## config.mk

```make
export PLATFORM = ihp-sg13g2
export DESIGN_NAME = trig_link_sequencer_flat
export DESIGN_NICKNAME = d
export VERILOG_FILES = /design/src/rtl/trig_link_sequencer_if.sv /design/src/rtl/trig_link_sequencer.sv /design/src/flat_wrapper.sv
export SDC_FILE = /design/constraint.sdc
export NUM_CORES = 1
export LEC_CHECK = 0
export ABC_AREA = 1
export BUFFER_PORTS_ARGS = -buffer_cell sg13g2_buf_4
export CORE_MARGIN = 24
export CORE_UTILIZATION = 25
export CTS_BUF_LIST = sg13g2_buf_4 sg13g2_buf_8
export CTS_CLUSTER_SIZE = 6
export DETAILED_ROUTE_END_ITERATION = 10
export GPL_TIMING_DRIVEN = 0
export SETUP_SLACK_MARGIN = 0.02
export SLEW_MARGIN = 10
export SYNTH_ARGS = -nofsm -noshare
export SYNTH_HDL_FRONTEND = slang
export SYNTH_SLANG_ARGS = --single-unit
```

## constraint.sdc

```tcl
create_clock -name TRG_CLK80 -period 2.95 [get_ports TRG_CLK80]
set_input_delay 0.59 -clock TRG_CLK80 [delete_from_list [all_inputs] [get_ports TRG_CLK80]]
set_output_delay 0.59 -clock TRG_CLK80 [all_outputs]
set_load 0.005 [all_outputs]
```

## src/rtl/trig_link_sequencer_if.sv

```systemverilog
// Bundle between the trigger-link sequencer and its readiness, payload and transceiver neighbours.
// The sequencer is the slave; the master side drives readiness/payload and observes the link.
`timescale 1ns/1ps
interface trig_link_sequencer_if;
    logic        TRG_TXRESETDONE;
    logic        TX_SYNC_DONE;
    logic        TRG_TX_PLL_LOCK;
    logic        RESYNC_REQ;
    logic [55:0] GEM_DATA;
    logic        GEM_VALID;
    logic        GEM_OVERFLOW;
    logic        ENA_TEST_PAT;
    logic        GEM_ACK;
    logic [31:0] TX_DATA;
    logic [3:0]  TX_ISK;
    logic        LINK_READY;
    logic [1:0]  STATE;
    logic [31:0] FRAME_CNT;
    logic [15:0] OVF_CNT;

    modport master (
        output TRG_TXRESETDONE, TX_SYNC_DONE, TRG_TX_PLL_LOCK, RESYNC_REQ,
               GEM_DATA, GEM_VALID, GEM_OVERFLOW, ENA_TEST_PAT,
        input  GEM_ACK, TX_DATA, TX_ISK, LINK_READY, STATE, FRAME_CNT, OVF_CNT
    );

    modport slave (
        input  TRG_TXRESETDONE, TX_SYNC_DONE, TRG_TX_PLL_LOCK, RESYNC_REQ,
               GEM_DATA, GEM_VALID, GEM_OVERFLOW, ENA_TEST_PAT,
        output GEM_ACK, TX_DATA, TX_ISK, LINK_READY, STATE, FRAME_CNT, OVF_CNT
    );
endinterface

```

## src/rtl/trig_link_sequencer.sv

```systemverilog
// Trigger link sequencer: waits for a stable transceiver, sends comma sync frames,
// then streams 56-bit cluster payloads as two-word frames with a rotating K-char separator.
`timescale 1ns/1ps
module trig_link_sequencer #(
    parameter int unsigned LOCK_CYCLES  = 256,
    parameter int unsigned SYNC_FRAMES  = 64,
    parameter logic [55:0] IDLE_PAYLOAD = 56'h0,
    parameter logic [15:0] OVF_MAX      = 16'hFFFF
) (
    input logic                   TRG_CLK80,
    input logic                   TRG_RST,
    trig_link_sequencer_if.slave  lnk
);
    typedef enum logic [1:0] {WAIT_READY = 2'b00, SYNC = 2'b01, RUN = 2'b10} state_t;

    localparam logic [31:0] COMMA_DATA = 32'h50BC50BC;
    localparam logic [3:0]  COMMA_ISK  = 4'b0101;
    localparam int          RDY_W      = $clog2(LOCK_CYCLES + 1);
    localparam int          SYNC_W     = $clog2(2 * SYNC_FRAMES + 1);
    localparam logic [RDY_W-1:0]  RDY_LAST  = RDY_W'(LOCK_CYCLES - 1);
    localparam logic [SYNC_W-1:0] SYNC_LAST = SYNC_W'(2 * SYNC_FRAMES - 1);

    function automatic logic [7:0] sep_byte(input logic ovf, input logic [1:0] idx);
        if (ovf) return 8'hFC;
        case (idx)
            2'd0:    return 8'hBC;
            2'd1:    return 8'hF7;
            2'd2:    return 8'hFB;
            default: return 8'hFD;
        endcase
    endfunction

    function automatic logic [15:0] sat_inc(input logic [15:0] v);
        return (v >= OVF_MAX) ? OVF_MAX : v + 16'd1;
    endfunction

    state_t              state_q, state_d;
    logic                phase_q, phase_d;
    logic [RDY_W-1:0]    rdy_cnt_q, rdy_cnt_d;
    logic [SYNC_W-1:0]   sync_cnt_q, sync_cnt_d;
    logic [1:0]          sep_idx_q, sep_idx_d;
    logic                resync_q, resync_d;
    logic [47:0]         test_cnt_q, test_cnt_d;
    logic                vld_hold_q, vld_hold_d;
    logic                ovf_hold_q, ovf_hold_d;
    logic [23:0]         hold_q, hold_d;
    logic [31:0]         tx_data_q, tx_data_d;
    logic [3:0]          tx_isk_q, tx_isk_d;
    logic                link_ready_q, link_ready_d;
    logic [31:0]         frame_cnt_q, frame_cnt_d;
    logic [15:0]         ovf_cnt_q, ovf_cnt_d;
    logic                all_rdy;
    logic                gem_ack;
    logic [55:0]         payload;

    always_comb begin
        all_rdy = lnk.TRG_TXRESETDONE & lnk.TX_SYNC_DONE & lnk.TRG_TX_PLL_LOCK;
        payload = lnk.ENA_TEST_PAT ? {8'h5A, test_cnt_q} :
                  lnk.GEM_VALID    ? lnk.GEM_DATA : IDLE_PAYLOAD;

        state_d     = state_q;
        phase_d     = phase_q;
        rdy_cnt_d   = rdy_cnt_q;
        sync_cnt_d  = sync_cnt_q;
        sep_idx_d   = sep_idx_q;
        resync_d    = resync_q;
        test_cnt_d  = test_cnt_q;
        vld_hold_d  = vld_hold_q;
        ovf_hold_d  = ovf_hold_q;
        hold_d      = hold_q;
        frame_cnt_d = frame_cnt_q;
        ovf_cnt_d   = ovf_cnt_q;
        tx_data_d   = COMMA_DATA;
        tx_isk_d    = COMMA_ISK;
        gem_ack     = 1'b0;

        case (state_q)
            WAIT_READY: begin
                phase_d    = 1'b0;
                sync_cnt_d = '0;
                resync_d   = 1'b0;
                if (!all_rdy) begin
                    rdy_cnt_d = '0;
                end else if (rdy_cnt_q == RDY_LAST) begin
                    state_d   = SYNC;
                    rdy_cnt_d = '0;
                end else begin
                    rdy_cnt_d = rdy_cnt_q + RDY_W'(1);
                end
            end
            SYNC: begin
                // Comma count is even, so leaving here always lands on a frame boundary.
                phase_d = 1'b0;
                if (!all_rdy) begin
                    state_d   = WAIT_READY;
                    rdy_cnt_d = '0;
                end else if (sync_cnt_q == SYNC_LAST) begin
                    state_d    = RUN;
                    sync_cnt_d = '0;
                    sep_idx_d  = 2'd0;
                    test_cnt_d = '0;
                end else begin
                    sync_cnt_d = sync_cnt_q + SYNC_W'(1);
                end
            end
            RUN: begin
                if (!all_rdy) begin
                    state_d   = WAIT_READY;
                    rdy_cnt_d = '0;
                    phase_d   = 1'b0;
                    resync_d  = 1'b0;
                end else if (!phase_q) begin
                    gem_ack    = 1'b1;
                    hold_d     = payload[23:0];
                    vld_hold_d = lnk.ENA_TEST_PAT | lnk.GEM_VALID;
                    ovf_hold_d = lnk.GEM_OVERFLOW;
                    if (lnk.ENA_TEST_PAT) test_cnt_d = test_cnt_q + 48'd1;
                    if (lnk.RESYNC_REQ)   resync_d   = 1'b1;
                    tx_data_d  = payload[55:24];
                    tx_isk_d   = 4'b0000;
                    phase_d    = 1'b1;
                end else begin
                    tx_data_d = {hold_q, sep_byte(ovf_hold_q, sep_idx_q)};
                    tx_isk_d  = 4'b0001;
                    phase_d   = 1'b0;
                    sep_idx_d = sep_idx_q + 2'd1;
                    if (vld_hold_q) frame_cnt_d = frame_cnt_q + 32'd1;
                    if (ovf_hold_q) ovf_cnt_d   = sat_inc(ovf_cnt_q);
                    if (resync_q || lnk.RESYNC_REQ) begin
                        state_d    = SYNC;
                        sync_cnt_d = '0;
                        resync_d   = 1'b0;
                    end
                end
            end
            default: state_d = WAIT_READY;
        endcase

        link_ready_d = (state_d == RUN);
    end

    always_ff @(posedge TRG_CLK80) begin
        if (TRG_RST) begin
            state_q      <= WAIT_READY;
            phase_q      <= 1'b0;
            rdy_cnt_q    <= '0;
            sync_cnt_q   <= '0;
            sep_idx_q    <= 2'd0;
            resync_q     <= 1'b0;
            test_cnt_q   <= '0;
            vld_hold_q   <= 1'b0;
            ovf_hold_q   <= 1'b0;
            tx_data_q    <= COMMA_DATA;
            tx_isk_q     <= COMMA_ISK;
            link_ready_q <= 1'b0;
            frame_cnt_q  <= '0;
            ovf_cnt_q    <= '0;
        end else begin
            state_q      <= state_d;
            phase_q      <= phase_d;
            rdy_cnt_q    <= rdy_cnt_d;
            sync_cnt_q   <= sync_cnt_d;
            sep_idx_q    <= sep_idx_d;
            resync_q     <= resync_d;
            test_cnt_q   <= test_cnt_d;
            vld_hold_q   <= vld_hold_d;
            ovf_hold_q   <= ovf_hold_d;
            tx_data_q    <= tx_data_d;
            tx_isk_q     <= tx_isk_d;
            link_ready_q <= link_ready_d;
            frame_cnt_q  <= frame_cnt_d;
            ovf_cnt_q    <= ovf_cnt_d;
        end
    end

    // Payload low bits are pure data and only read after a capture, so no reset.
    always_ff @(posedge TRG_CLK80) begin
        hold_q <= hold_d;
    end

    assign lnk.GEM_ACK    = gem_ack;
    assign lnk.TX_DATA    = tx_data_q;
    assign lnk.TX_ISK     = tx_isk_q;
    assign lnk.LINK_READY = link_ready_q;
    assign lnk.STATE      = state_q;
    assign lnk.FRAME_CNT  = frame_cnt_q;
    assign lnk.OVF_CNT    = ovf_cnt_q;
endmodule

```

## src/flat_wrapper.sv

```systemverilog
// flat-port wrapper written by rule: the top's interface ports become plain ports
module trig_link_sequencer_flat 
#(
    parameter int unsigned LOCK_CYCLES  = 256,
    parameter int unsigned SYNC_FRAMES  = 64,
    parameter logic [55:0] IDLE_PAYLOAD = 56'h0,
    parameter logic [15:0] OVF_MAX      = 16'hFFFF
)
  (TRG_CLK80, TRG_RST, lnk_TRG_TXRESETDONE, lnk_TX_SYNC_DONE, lnk_TRG_TX_PLL_LOCK, lnk_RESYNC_REQ, lnk_GEM_DATA, lnk_GEM_VALID, lnk_GEM_OVERFLOW, lnk_ENA_TEST_PAT, lnk_GEM_ACK, lnk_TX_DATA, lnk_TX_ISK, lnk_LINK_READY, lnk_STATE, lnk_FRAME_CNT, lnk_OVF_CNT);
  trig_link_sequencer_if lnk_i ();
  input logic TRG_CLK80;
  input logic TRG_RST;
  input wire logic [$bits(lnk_i.TRG_TXRESETDONE)-1:0] lnk_TRG_TXRESETDONE;
  input wire logic [$bits(lnk_i.TX_SYNC_DONE)-1:0] lnk_TX_SYNC_DONE;
  input wire logic [$bits(lnk_i.TRG_TX_PLL_LOCK)-1:0] lnk_TRG_TX_PLL_LOCK;
  input wire logic [$bits(lnk_i.RESYNC_REQ)-1:0] lnk_RESYNC_REQ;
  input wire logic [$bits(lnk_i.GEM_DATA)-1:0] lnk_GEM_DATA;
  input wire logic [$bits(lnk_i.GEM_VALID)-1:0] lnk_GEM_VALID;
  input wire logic [$bits(lnk_i.GEM_OVERFLOW)-1:0] lnk_GEM_OVERFLOW;
  input wire logic [$bits(lnk_i.ENA_TEST_PAT)-1:0] lnk_ENA_TEST_PAT;
  output wire logic [$bits(lnk_i.GEM_ACK)-1:0] lnk_GEM_ACK;
  output wire logic [$bits(lnk_i.TX_DATA)-1:0] lnk_TX_DATA;
  output wire logic [$bits(lnk_i.TX_ISK)-1:0] lnk_TX_ISK;
  output wire logic [$bits(lnk_i.LINK_READY)-1:0] lnk_LINK_READY;
  output wire logic [$bits(lnk_i.STATE)-1:0] lnk_STATE;
  output wire logic [$bits(lnk_i.FRAME_CNT)-1:0] lnk_FRAME_CNT;
  output wire logic [$bits(lnk_i.OVF_CNT)-1:0] lnk_OVF_CNT;
  assign lnk_i.TRG_TXRESETDONE = lnk_TRG_TXRESETDONE;
  assign lnk_i.TX_SYNC_DONE = lnk_TX_SYNC_DONE;
  assign lnk_i.TRG_TX_PLL_LOCK = lnk_TRG_TX_PLL_LOCK;
  assign lnk_i.RESYNC_REQ = lnk_RESYNC_REQ;
  assign lnk_i.GEM_DATA = lnk_GEM_DATA;
  assign lnk_i.GEM_VALID = lnk_GEM_VALID;
  assign lnk_i.GEM_OVERFLOW = lnk_GEM_OVERFLOW;
  assign lnk_i.ENA_TEST_PAT = lnk_ENA_TEST_PAT;
  assign lnk_GEM_ACK = lnk_i.GEM_ACK;
  assign lnk_TX_DATA = lnk_i.TX_DATA;
  assign lnk_TX_ISK = lnk_i.TX_ISK;
  assign lnk_LINK_READY = lnk_i.LINK_READY;
  assign lnk_STATE = lnk_i.STATE;
  assign lnk_FRAME_CNT = lnk_i.FRAME_CNT;
  assign lnk_OVF_CNT = lnk_i.OVF_CNT;
  trig_link_sequencer #(.LOCK_CYCLES(LOCK_CYCLES), .SYNC_FRAMES(SYNC_FRAMES), .IDLE_PAYLOAD(IDLE_PAYLOAD), .OVF_MAX(OVF_MAX)) u_core (.TRG_CLK80(TRG_CLK80), .TRG_RST(TRG_RST), .lnk(lnk_i));
endmodule
```

==> results of run 1 <==
[flip-flops by register name, indices dropped and copies added, names as in the netlist]
register and count:
u_core.test_cnt_q 48, u_core.lnk.FRAME_CNT 32, u_core.lnk.TX_DATA 32, u_core.hold_q 24, u_core.lnk.OVF_CNT 16, u_core.rdy_cnt_q 9
u_core.sync_cnt_q 8, u_core.lnk.STATE 2, u_core.lnk.TX_ISK 2, u_core.sep_idx_q 2, u_core.ovf_hold_q 1, u_core.phase_q 1
u_core.resync_q 1, u_core.vld_hold_q 1
[power breakdown]
| group | total [uW] | internal, uW | switching, uW |
|---|---|---|---|
| Combinational | 155 | 57.6 | 97.1 |
| Clock | 1960 | 1230 | 732 |
| Sequential | 3260 | 3260 | 1.73 |
[worst min path at each step]
stage                              startpoint                   to  cells after the start
after floorplan           u_core.rdy_cnt_q[8]  u_core.rdy_cnt_q[8]                      1
after global placement    u_core.rdy_cnt_q[8]  u_core.rdy_cnt_q[8]                      1
after detailed placement  u_core.rdy_cnt_q[8]  u_core.rdy_cnt_q[8]                      1
after CTS                 u_core.rdy_cnt_q[8]  u_core.rdy_cnt_q[8]                      1
after global routing      u_core.rdy_cnt_q[8]  u_core.rdy_cnt_q[8]                      1
final                     u_core.rdy_cnt_q[8]  u_core.rdy_cnt_q[8]                      1
[synth_stat cells, types with 9 or more instances]
| cell type | number |
|---|---|
| nor3_2 | 10 |
| nand3_1 | 29 |
| nor2b_1 | 14 |
| xnor2_1 | 12 |
| inv_1 | 109 |
| dfrbpq_1 | 179 |
| nor3_1 | 75 |
| nand4_1 | 20 |
| nand2_1 | 142 |
| a21oi_1 | 80 |
| nor2_2 | 9 |
| a221oi_1 | 19 |
| o21ai_1 | 65 |
| a22oi_1 | 47 |
| nor2_1 | 109 |
| buf_1 | 53 |
[per-layer routing]
metal,part of all wire,vias to the layer above
Metal5,0,-
Metal4,0.028,0
Metal3,0.45,189
Metal2,0.52,3656
Metal1,-,4221
[cell families after synthesis]
kind of cell,share of synthesized area
simple gates,0.235
compound gates,0.133
flops,0.554
buf+inv,0.0660
xor+xnor,0.0110
other cells,0.000918
[critical path: stages]
cell	delay (ns)
buf_4	0.06
nand3_1	0.11
buf_4	0.13
nor2_2	0.08
nand2_2	0.10
nor2b_2	0.13
nand3_1	0.14
nor2_2	0.13
nand4_1	0.21
nor3_2	0.17
nand4_1	0.27
nor3_2	0.20
nand3_1	0.20
nor3_2	0.20
and2_1	0.16
nor2_2	0.04
nor2b_2	0.04
[through the flow]
stage               setup TNS [ns]  cell area (um2)  hold slack, ns  total power [uW]  instances
detailed placement          -0.606            19500           0.272              3440       1377
finish                           0            20800           0.281              5380       1439
floorplan                        0            17100           0.258              3350       1190
global placement           -0.0689            19300           0.269              3430       1337
global route                     0            20800           0.295              5530       1439
CTS                              0            20800           0.280              5400       1439
[final cells by class]
cell class | count | area [um2] | share of cell area
clock inverters | 13 | 70.8 | 0.00341
flip-flops and latches | 179 | 8770 | 0.422
repair buffers | 187 | 2430 | 0.117
tie cells | 181 | 1310 | 0.0632
clock buffers | 49 | 1160 | 0.0556
multi-input cells | 663 | 6000 | 0.289
plain buffers | 56 | 432 | 0.0208
inverters | 111 | 611 | 0.0294
==> metrics.txt, run 1 <==
Die Wd 300 um; syn_area_per_cell 15.6 um2; Max-slew headroom 0.853; number of distinct library cells after synthesis 31; Post-CTS Setup Inserts 0; Clock transition at path regs 0.03 ns; Layout area overhead 31.3%; top cells by area, synth dfrbpq_1 55%, nand2_1 6.5%, nor2_1 5.0%, a21oi_1 4.6%, nor3_1 4.3%; Synth area leader dfrbpq_1; clock root buffer buf_8; largest net degree at the start of global routing 17; max-fanout violation count 1; Critical Path End u_core.lnk.FRAME_CNT[23]; worst hold path type reg2reg; TritonCTS Sinks between 150 and 200; Layout fillers between 4000 and 5000; leak pwr ~2.7 uW; TritonCTS Buffers a little under 50; WL Metal3 approximately 18 mm; failing checks fanout limit; setup ws final 0.197 ns; TritonCTS clock tree done; Metal4 Use GR 0.000239; GR Metal3 Demand/Resource 0.0951; initial drt markers 518; Worst R2R End u_core.test_cnt_q[44]; Worst Setup End Kind register; CP arrival around 3.0 ns; Synth Warn # 1; die height around 300 um; Peak Freq ~360 MHz; minimum clock period after layout roughly 2.8 ns; RR Startpoint u_core.test_cnt_q[4]; Max-Cap Viols 0; Metal2 Usage GRT 0.142; sequential fraction of the synthesis area 0.554; Synth Cell Area between 0.015 and 0.02 mm2; HPWL after DPL about 33 mm; final core utilization 0.336; die area 0.0897 mm2; pre-CTS setup slack -0.163 ns; Seq cells post-synth approximately 180; Worst setup SP type input port; Row Count 65; first-pass GRT wire length 58.7 mm; Metal2 WL roughly 21 mm; gr busiest metal Metal2; tap cells 0; Clock Latency Late Sink about 0.31 ns; ys flop type dfrbpq_1; final-report setup violation count 0; clock tree buffer depth 3; Routed Antenna Nets 0; Antenna diodes 0; most frequent cells in the layout 179 x dfrbpq_1, 179 x tiehi, 148 x buf_4; period utilization 0.933; vias in the first global route about 8100; DR WL/cell 27.9 um; via count 8066; number of remaining DRC errors 0; status complete, but fails checks; Synth top area share 0.554; Worst R2R Setup Slack around 0.31 ns; core area a little over 0.06 mm2; Ports between 150 and 200; clock skew 0.00745 ns; GR Overflow Total 0; htree depth 5; Critical Path RT about 3.1 ns; crit path kind in2reg; layout net count between 1000 and 1500; VDD IR max approximately 4700 uV; RSZ-0062 raised after global routing false; Initial Util 0.256; I/O Buffers 147; launch point of the critical path lnk_TRG_TX_PLL_LOCK; gp weighted congestion around 0.53; post-CTS sizing 0; Slew @ Worst Pin between 0.3 and 0.4 ns; final hold vios 0; share of cells above drive strength 1 0.160; PD cells between 200 and 300 mW/mm2; R2R depth 14; GRT Total Usage 0.0582; Critical Path Fanout Max 7; initial antenna violation count 0; final wirelength between 40 and 50 mm; Gate Count Post-Synth between 1000 and 1500; cts-stage hold buffer count 0; drt pass-1 iters 5; Via density 5.61; fin. max-slew vios 0; Metal4 WL approximately 1.1 mm
(Power assumes the default switching activity.)
==> run 2: changes to the inputs <==
- ABC_AREA: 1 -> not set
==> metrics.txt, run 2 <==
clock skew 0.00667 ns (was 0.00745 ns); via count 8863 (was 8066); most frequent cell after synthesis dfrbpq_1 (unchanged); Buf/Inv on CP 7 (was 2); HPWL after DPL 36.5 mm (was 33.1 mm); CP arrival 2.09 ns (was 2.95 ns); vias in the first global route 9143 (was 8067); VDD IR max 5780 uV (was 4670 uV); die area 0.0984 mm2 (was 0.0897 mm2); TritonCTS Buffers 49 (unchanged); syn_area_per_cell 16.5 um2 (was 15.6 um2); CP most frequent cell buf_1; Synth area leader dfrbpq_1 (unchanged); cts-stage hold buffer count 0 (unchanged); max-fanout violation count 1 (unchanged); crit path kind in2out (was in2reg); Reg with most FFs u_core.test_cnt_q (unchanged); Commonest cells post-synth 179 x dfrbpq_1, 137 x nor2_1, 86 x a21oi_1 (was 179 x dfrbpq_1, 142 x nand2_1, 109 x inv_1, 109 x nor2_1, 80 x a21oi_1); largest net degree at the start of global routing 17 (unchanged); final core utilization 0.328 (was 0.336); clock tree buffer depth 3 (unchanged); max reg flops 48 (unchanged); Placed Area 0.0215 mm2 (was 0.0195 mm2); RSZ-0062 raised after global routing false (unchanged); Synth top area share 0.497 (was 0.554); fin. max-slew vios 0 (unchanged); number of distinct library cells after synthesis 37 (was 31); Peak Freq 373 MHz (was 363 MHz); Max-slew headroom 0.847 (was 0.853); Critical Path RT 2.36 ns (was 3.14 ns); Routed Antenna Nets 0 (unchanged); delay-heaviest family, CP buffers and inverters (was simple AND/OR/NAND/NOR gates); initial drt markers 447 (was 518); number of remaining DRC errors 0 (unchanged); final hold vios 0 (unchanged); Layout area overhead 28.7% (was 31.3%); delay of the slowest critical-path stage 0.26 ns (was 0.27 ns); leak pwr 3.03 uW (was 2.66 uW); Seq cells post-synth 179 (unchanged); Via density 5.86 (was 5.61); Clock transition at path regs 0.03 ns (about the same); TritonCTS clock tree done (unchanged); layout net count 1566 (was 1493); CP max-delay cell buf_1 (was nand4_1); Synth Warn # 1 (unchanged); Critical Path Fanout Max 8 (was 7); Gate Count Post-Synth 1067 (was 1011); Row Count 69 (was 65); GRT Total Usage 0.0607 (was 0.0582); clock root buffer buf_8 (unchanged); die height 314 um (was 300 um); initial antenna violation count 0 (unchanged); Synth Cell Area 0.0176 mm2 (was 0.0158 mm2); most frequent cells in the layout 179 x dfrbpq_1, 179 x tiehi, 162 x buf_4 (was 179 x dfrbpq_1, 179 x tiehi, 148 x buf_4); ys flop type dfrbpq_1 (unchanged); drt pass-1 iters 5 (unchanged); tap cells 0 (unchanged); final wirelength 45.3 mm (was 40.2 mm); Slew @ Worst Pin 0.384 ns (was 0.368 ns); I/O Buffers 147 (unchanged); failing checks fanout limit (unchanged); Final Power 5420 uW (was 5380 uW); gp weighted congestion 0.530 (was 0.533); worst path cell trace buf_4 > nand4_1 > buf_2 > nor3_1 > buf_2 > buf_1 > buf_1 > buf_1 > buf_4 (was buf_4 > nand3_1 > buf_4 > nor2_2 > nand2_2 > nor2b_2 > nand3_1 > nor2_2 > nand4_1 > nor3_2 > nand4_1 > nor3_2 > nand3_1 > nor3_2 > and2_1 > nor2_2 > nor2b_2); final-report setup violation count 0 (unchanged); Design Area, Final 0.0227 mm2 (was 0.0208 mm2); share of cells above drive strength 1 0.173 (was 0.160); Post-CTS Setup Inserts 0 (unchanged); Worst Setup End Kind primary output (was register); period utilization 0.909 (was 0.933); Max-Cap Viols 0 (unchanged); Die Wd 314 um (was 300 um); minimum clock period after layout 2.68 ns (was 2.75 ns); Initial Util 0.255 (was 0.256); sequential fraction of the synthesis area 0.497 (was 0.554); worst hold path type reg2reg (unchanged); Clock Latency Late Sink 0.31 ns (about the same); Worst setup SP type input port (unchanged); Ports 153 (unchanged); setup_tns 0 ns (unchanged); top cells by area, synth dfrbpq_1 50%, nor2_1 5.6%, a21oi_1 4.4%, mux2_1 3.1%, nor3_1 3.0% (was dfrbpq_1 55%, nand2_1 6.5%, nor2_1 5.0%, a21oi_1 4.6%, nor3_1 4.3%); PD cells 239 mW/mm2 (was 259 mW/mm2); core area 0.0692 mm2 (was 0.0618 mm2); TritonCTS Sinks 179 (unchanged); post-CTS sizing 0 (unchanged); status complete, but fails checks (unchanged); htree depth 5 (unchanged); DR WL/cell 29.9 um (was 27.9 um); Antenna diodes 0 (unchanged); GR Overflow Total 0 (unchanged); first-pass GRT wire length 68.0 mm (was 58.7 mm)
run 2: cell count changes in the layout (fill, tap and decap cells not counted), sizes merged, moves of 17 or more:
cell | before | now
or3 | 0 | 20
nand2 | 146 | 42
mux2 | 0 | 30
inv | 124 | 59
nor2 | 118 | 137
and2 | 5 | 38
xor2 | 0 | 28
o21ai | 65 | 46
nand4 | 20 | 39
buf | 292 | 363
nor3 | 85 | 68
run 2: final timing paths:
check / startpoint / to / slack (ns) / cells past startpoint
worst max register to register: u_core.lnk.STATE[1] / u_core.test_cnt_q[11] / 0.85 / 12
worst min-delay path: u_core.rdy_cnt_q[8] / u_core.rdy_cnt_q[8] / 0.28 / 2
worst min register to register: u_core.rdy_cnt_q[8] / u_core.rdy_cnt_q[8] / 0.28 / 2
worst max-delay path: lnk_TRG_TX_PLL_LOCK / lnk_GEM_ACK / 0.27 / 9
run 2: metrics by stage:
stage,setup slack (ns),cells,hold WS (ns)
2_1_floorplan,1.10,1246,0.253
3_3_place_gp,0.582,1393,0.269
3_5_place_dp,0.296,1450,0.270
4_1_cts,0.291,1512,0.282
5_1_grt,0.199,1512,0.307
6_report,0.268,1512,0.281
run 2: layout make-up:
cell class	count	area (um2)
Buffer	110	1110
Clock buffer	49	1160
Clock inverter	13	70.8
Fill cell	4497	46500
Inverter	46	250
Multi-Input combinational cell	730	7500
Sequential cell	179	8770
Tie cell	181	1310
Timing Repair Buffer	204	2550
run 2: where the power goes:
group	internal (uW)	total, uW	switching [uW]
Combinational	68.2	175	107
Sequential	3260	3270	4.97
Clock	1230	1980	745
Total	4560	5420	856
run 2: layer usage:
metal	routed length (um)	track usage	vias to the layer above
Metal1	-	-	4574
Metal2	24100	0.152	4071
Metal3	19700	0.0963	218
Metal5	0	0	-
Metal4	1410	0	0
run 2: kinds of logic after synthesis:
kind of cell / after synthesis / share of synthesized area
simple gates: 456 / 0.243
other cells: 2 / 0.000823
compound gates: 207 / 0.121
mux: 30 / 0.0308
xor+xnor: 37 / 0.0304
flops: 179 / 0.497
buf+inv: 156 / 0.0771
run 2: tightest hold or removal path, cell delays in order, from the launching register on:
cell	delay [ns]
dfrbpq_1	0.18
inv_1	0.03
nor3_1	0.03
==> run 3: changes to the inputs <==
- clock period: 2.95 -> 2.5 ns (I/O delays scaled with it)
==> metrics.txt, run 3 (synthesized netlist as in run 2, its figures left out) <==
status complete, but fails checks (unchanged); failing checks fanout limit (unchanged); Critical Path Fanout Max 8 (unchanged); final hold vios 0 (unchanged); Antenna diodes 0 (unchanged); final-report setup violation count 0 (unchanged); Layout fillers 4496 (was 4497); Reg power frac 0.603 (about the same); Pint 5380 uW (was 4560 uW); initial drt markers 478 (was 447); share of cells above drive strength 1 0.175 (was 0.173); clock network power share 0.365 (about the same); Clock transition at path regs 0.03 ns (about the same); leak pwr 3.03 uW (about the same); R2R depth 12 (unchanged); minimum clock period after layout approximately 2.3 ns; max reg flops 48 (unchanged); first-pass GRT wire length 68.0 mm (unchanged); most frequent cells in the layout 179 x dfrbpq_1, 179 x tiehi, 162 x buf_4 (unchanged); worst hold stages 2 (unchanged); final wirelength 45.2 mm (was 45.3 mm); Reg with most FFs u_core.test_cnt_q (unchanged); drt pass-1 iters 5 (unchanged); Slew @ Worst Pin 0.384 ns (about the same); area occupied by multi-input gates 0.00750 mm2 (unchanged); core area 0.0692 mm2 (unchanged); CP most frequent cell buf_2 (was buf_1); Ports 153 (unchanged); RSZ-0062 raised after global routing false (unchanged); setup_tns 0 ns (unchanged); Max-slew headroom 0.847 (about the same); Row Count 69 (unchanged); worst path cell trace nand4_1 > buf_2 > nor3_1 > buf_2 > buf_2 > buf_1 > buf_2 > buf_4 (was buf_4 > nand4_1 > buf_2 > nor3_1 > buf_2 > buf_1 > buf_1 > buf_1 > buf_4); Worst setup SP type register (was input port); setup ws final 0.206 ns (was 0.268 ns); Layout area overhead 28.8% (was 28.7%); worst hold start u_core.rdy_cnt_q[8] (unchanged); P_sw 1010 uW (was 856 uW); Clock Latency Late Sink 0.31 ns (about the same); RR Startpoint u_core.lnk.STATE[1] (unchanged); PD cells 282 mW/mm2 (was 239 mW/mm2); Worst R2R End u_core.test_cnt_q[11] (unchanged); Metal2 WL 24.1 mm (about the same); Top Metal Used Metal4 (unchanged); Inst Count DP 1450 (unchanged); largest net degree at the start of global routing 17 (unchanged); tap cells 0 (unchanged); die area 0.0984 mm2 (unchanged); gp weighted congestion 0.530 (unchanged); worst hold path type reg2reg (unchanged); TritonCTS Sinks 179 (unchanged); Peak Freq 436 MHz; clock skew 0.00667 ns (about the same); Post-Layout Cell Count 1512 (unchanged); die height 314 um (unchanged); CP arrival 1.79 ns (was 2.09 ns); clock tree buffer depth 3 (unchanged); Via density 5.86 (about the same); Worst Setup End Kind primary output (unchanged); fin. max-slew vios 0 (unchanged); VDD IR max 6820 uV (was 5780 uV); max-fanout violation count 1 (unchanged); GR Overflow Total 0 (unchanged); vias in the first global route 9143 (unchanged); TritonCTS Buffers 49 (unchanged); clock root buffer buf_8 (unchanged); switching part of the total 0.158 (about the same); Max-Cap Viols 0 (unchanged); GRT Total Usage 0.0607 (unchanged); Worst Hold End u_core.rdy_cnt_q[8] (unchanged); HPWL after DPL 36.5 mm (unchanged); pre-CTS setup slack 0.0259 ns (was 0.296 ns); number of remaining DRC errors 0 (unchanged); via count 8856 (was 8863); initial antenna violation count 0 (unchanged); crit path kind reg2out (was in2out); period utilization 0.917; FF/Latch Area 0.00877 mm2 (unchanged); Routed Antenna Nets 0 (unchanged); layout net count 1566 (unchanged); Critical Path RT 2.00 ns (was 2.36 ns); WL Metal3 19.7 mm (about the same); CP max-delay cell dfrbpq_1 (was buf_1); delay of the slowest critical-path stage 0.27 ns (was 0.26 ns); cts-stage hold buffer count 0 (unchanged); I/O Buffers 147 (unchanged); htree depth 5 (unchanged); Metal4 WL 1.38 mm (was 1.41 mm); Die Wd 314 um (unchanged); Initial Util 0.255 (unchanged); TritonCTS clock tree done (unchanged); Worst R2R Setup Slack 0.40 ns (was 0.85 ns); Logic pwr share 0.032 (about the same); DR WL/cell 29.9 um (about the same)
==> run 3: changes by cell type in the layout (fill, tap and decap cells not counted) <==
cell   delta
buf_1     -2
buf_2     +2
==> run 3: layout make-up <==
| class | instances | share of cell area |
|---|---|---|
| inverter | 46 | 0.0110 |
| sequential | 179 | 0.386 |
| clock inverter | 13 | 0.00311 |
| timing repair buffer | 204 | 0.112 |
| clock buffer | 49 | 0.0509 |
| tie | 181 | 0.0578 |
| multi-input combinational | 730 | 0.330 |
| buffer | 110 | 0.0489 |
==> run 3: metal layers <==
layer / GRT usage / up-vias
Metal1: - / 4573
Metal2: 0.152 / 4066
Metal3: 0.0963 / 217
Metal5: 0 / -
Metal4: 0 / 0
==> run 3: stage by stage <==
step           power [uW]  utilization  hold slack [ns]  cell area [um2]
2_1_floorplan        3990            -            0.253            18900
3_3_place_gp         4080        0.304            0.269            21100
3_5_place_dp         4090        0.310            0.270            21500
4_1_cts              6450        0.328            0.282            22700
5_1_grt              6610        0.328            0.307            22700
6_report             6400        0.328            0.281            22700
==> run 3: critical path: cells and delay by family (launching register included) <==
family / cells / cell delay [ns]
buffers and inverters: 6 / 0.90
and+or+nand+nor: 2 / 0.30
DFF: 1 / 0.27
==> run 3: timing repair <==
action / CTS / global route
setup buffers: 0 / 0
resized for setup: 1 / 1
endpoints found under the hold margin: 0 / 0
cloned: 0 / 0
setup endpoints to repair: 1 / 1
==> run 3: worst max path at each step <==
stage | from | endpoint | slack (ns)
5_1_grt | u_core.lnk.STATE[1] | lnk_GEM_ACK | 0.08
3_5_place_dp | lnk_TRG_TX_PLL_LOCK | lnk_GEM_ACK | 0.03
3_3_place_gp | lnk_TRG_TX_PLL_LOCK | lnk_GEM_ACK | 0.31
4_1_cts | u_core.lnk.STATE[1] | lnk_GEM_ACK | 0.1
2_1_floorplan | lnk_TRG_TX_PLL_LOCK | lnk_GEM_ACK | 0.83
6_report | u_core.lnk.STATE[1] | lnk_GEM_ACK | 0.21
==> run 3: power groups by stage <==
| stage | sequential [uW] | clock [uW] | combinational [uW] |
|---|---|---|---|
| 2_1_floorplan | 3890 | 0 | 97.1 |
| 3_3_place_gp | 3890 | 0 | 189 |
| 3_5_place_dp | 3890 | 0 | 203 |
| 4_1_cts | 3860 | 2390 | 204 |
| 5_1_grt | 3850 | 2530 | 231 |
| 6_report | 3860 | 2330 | 207 |
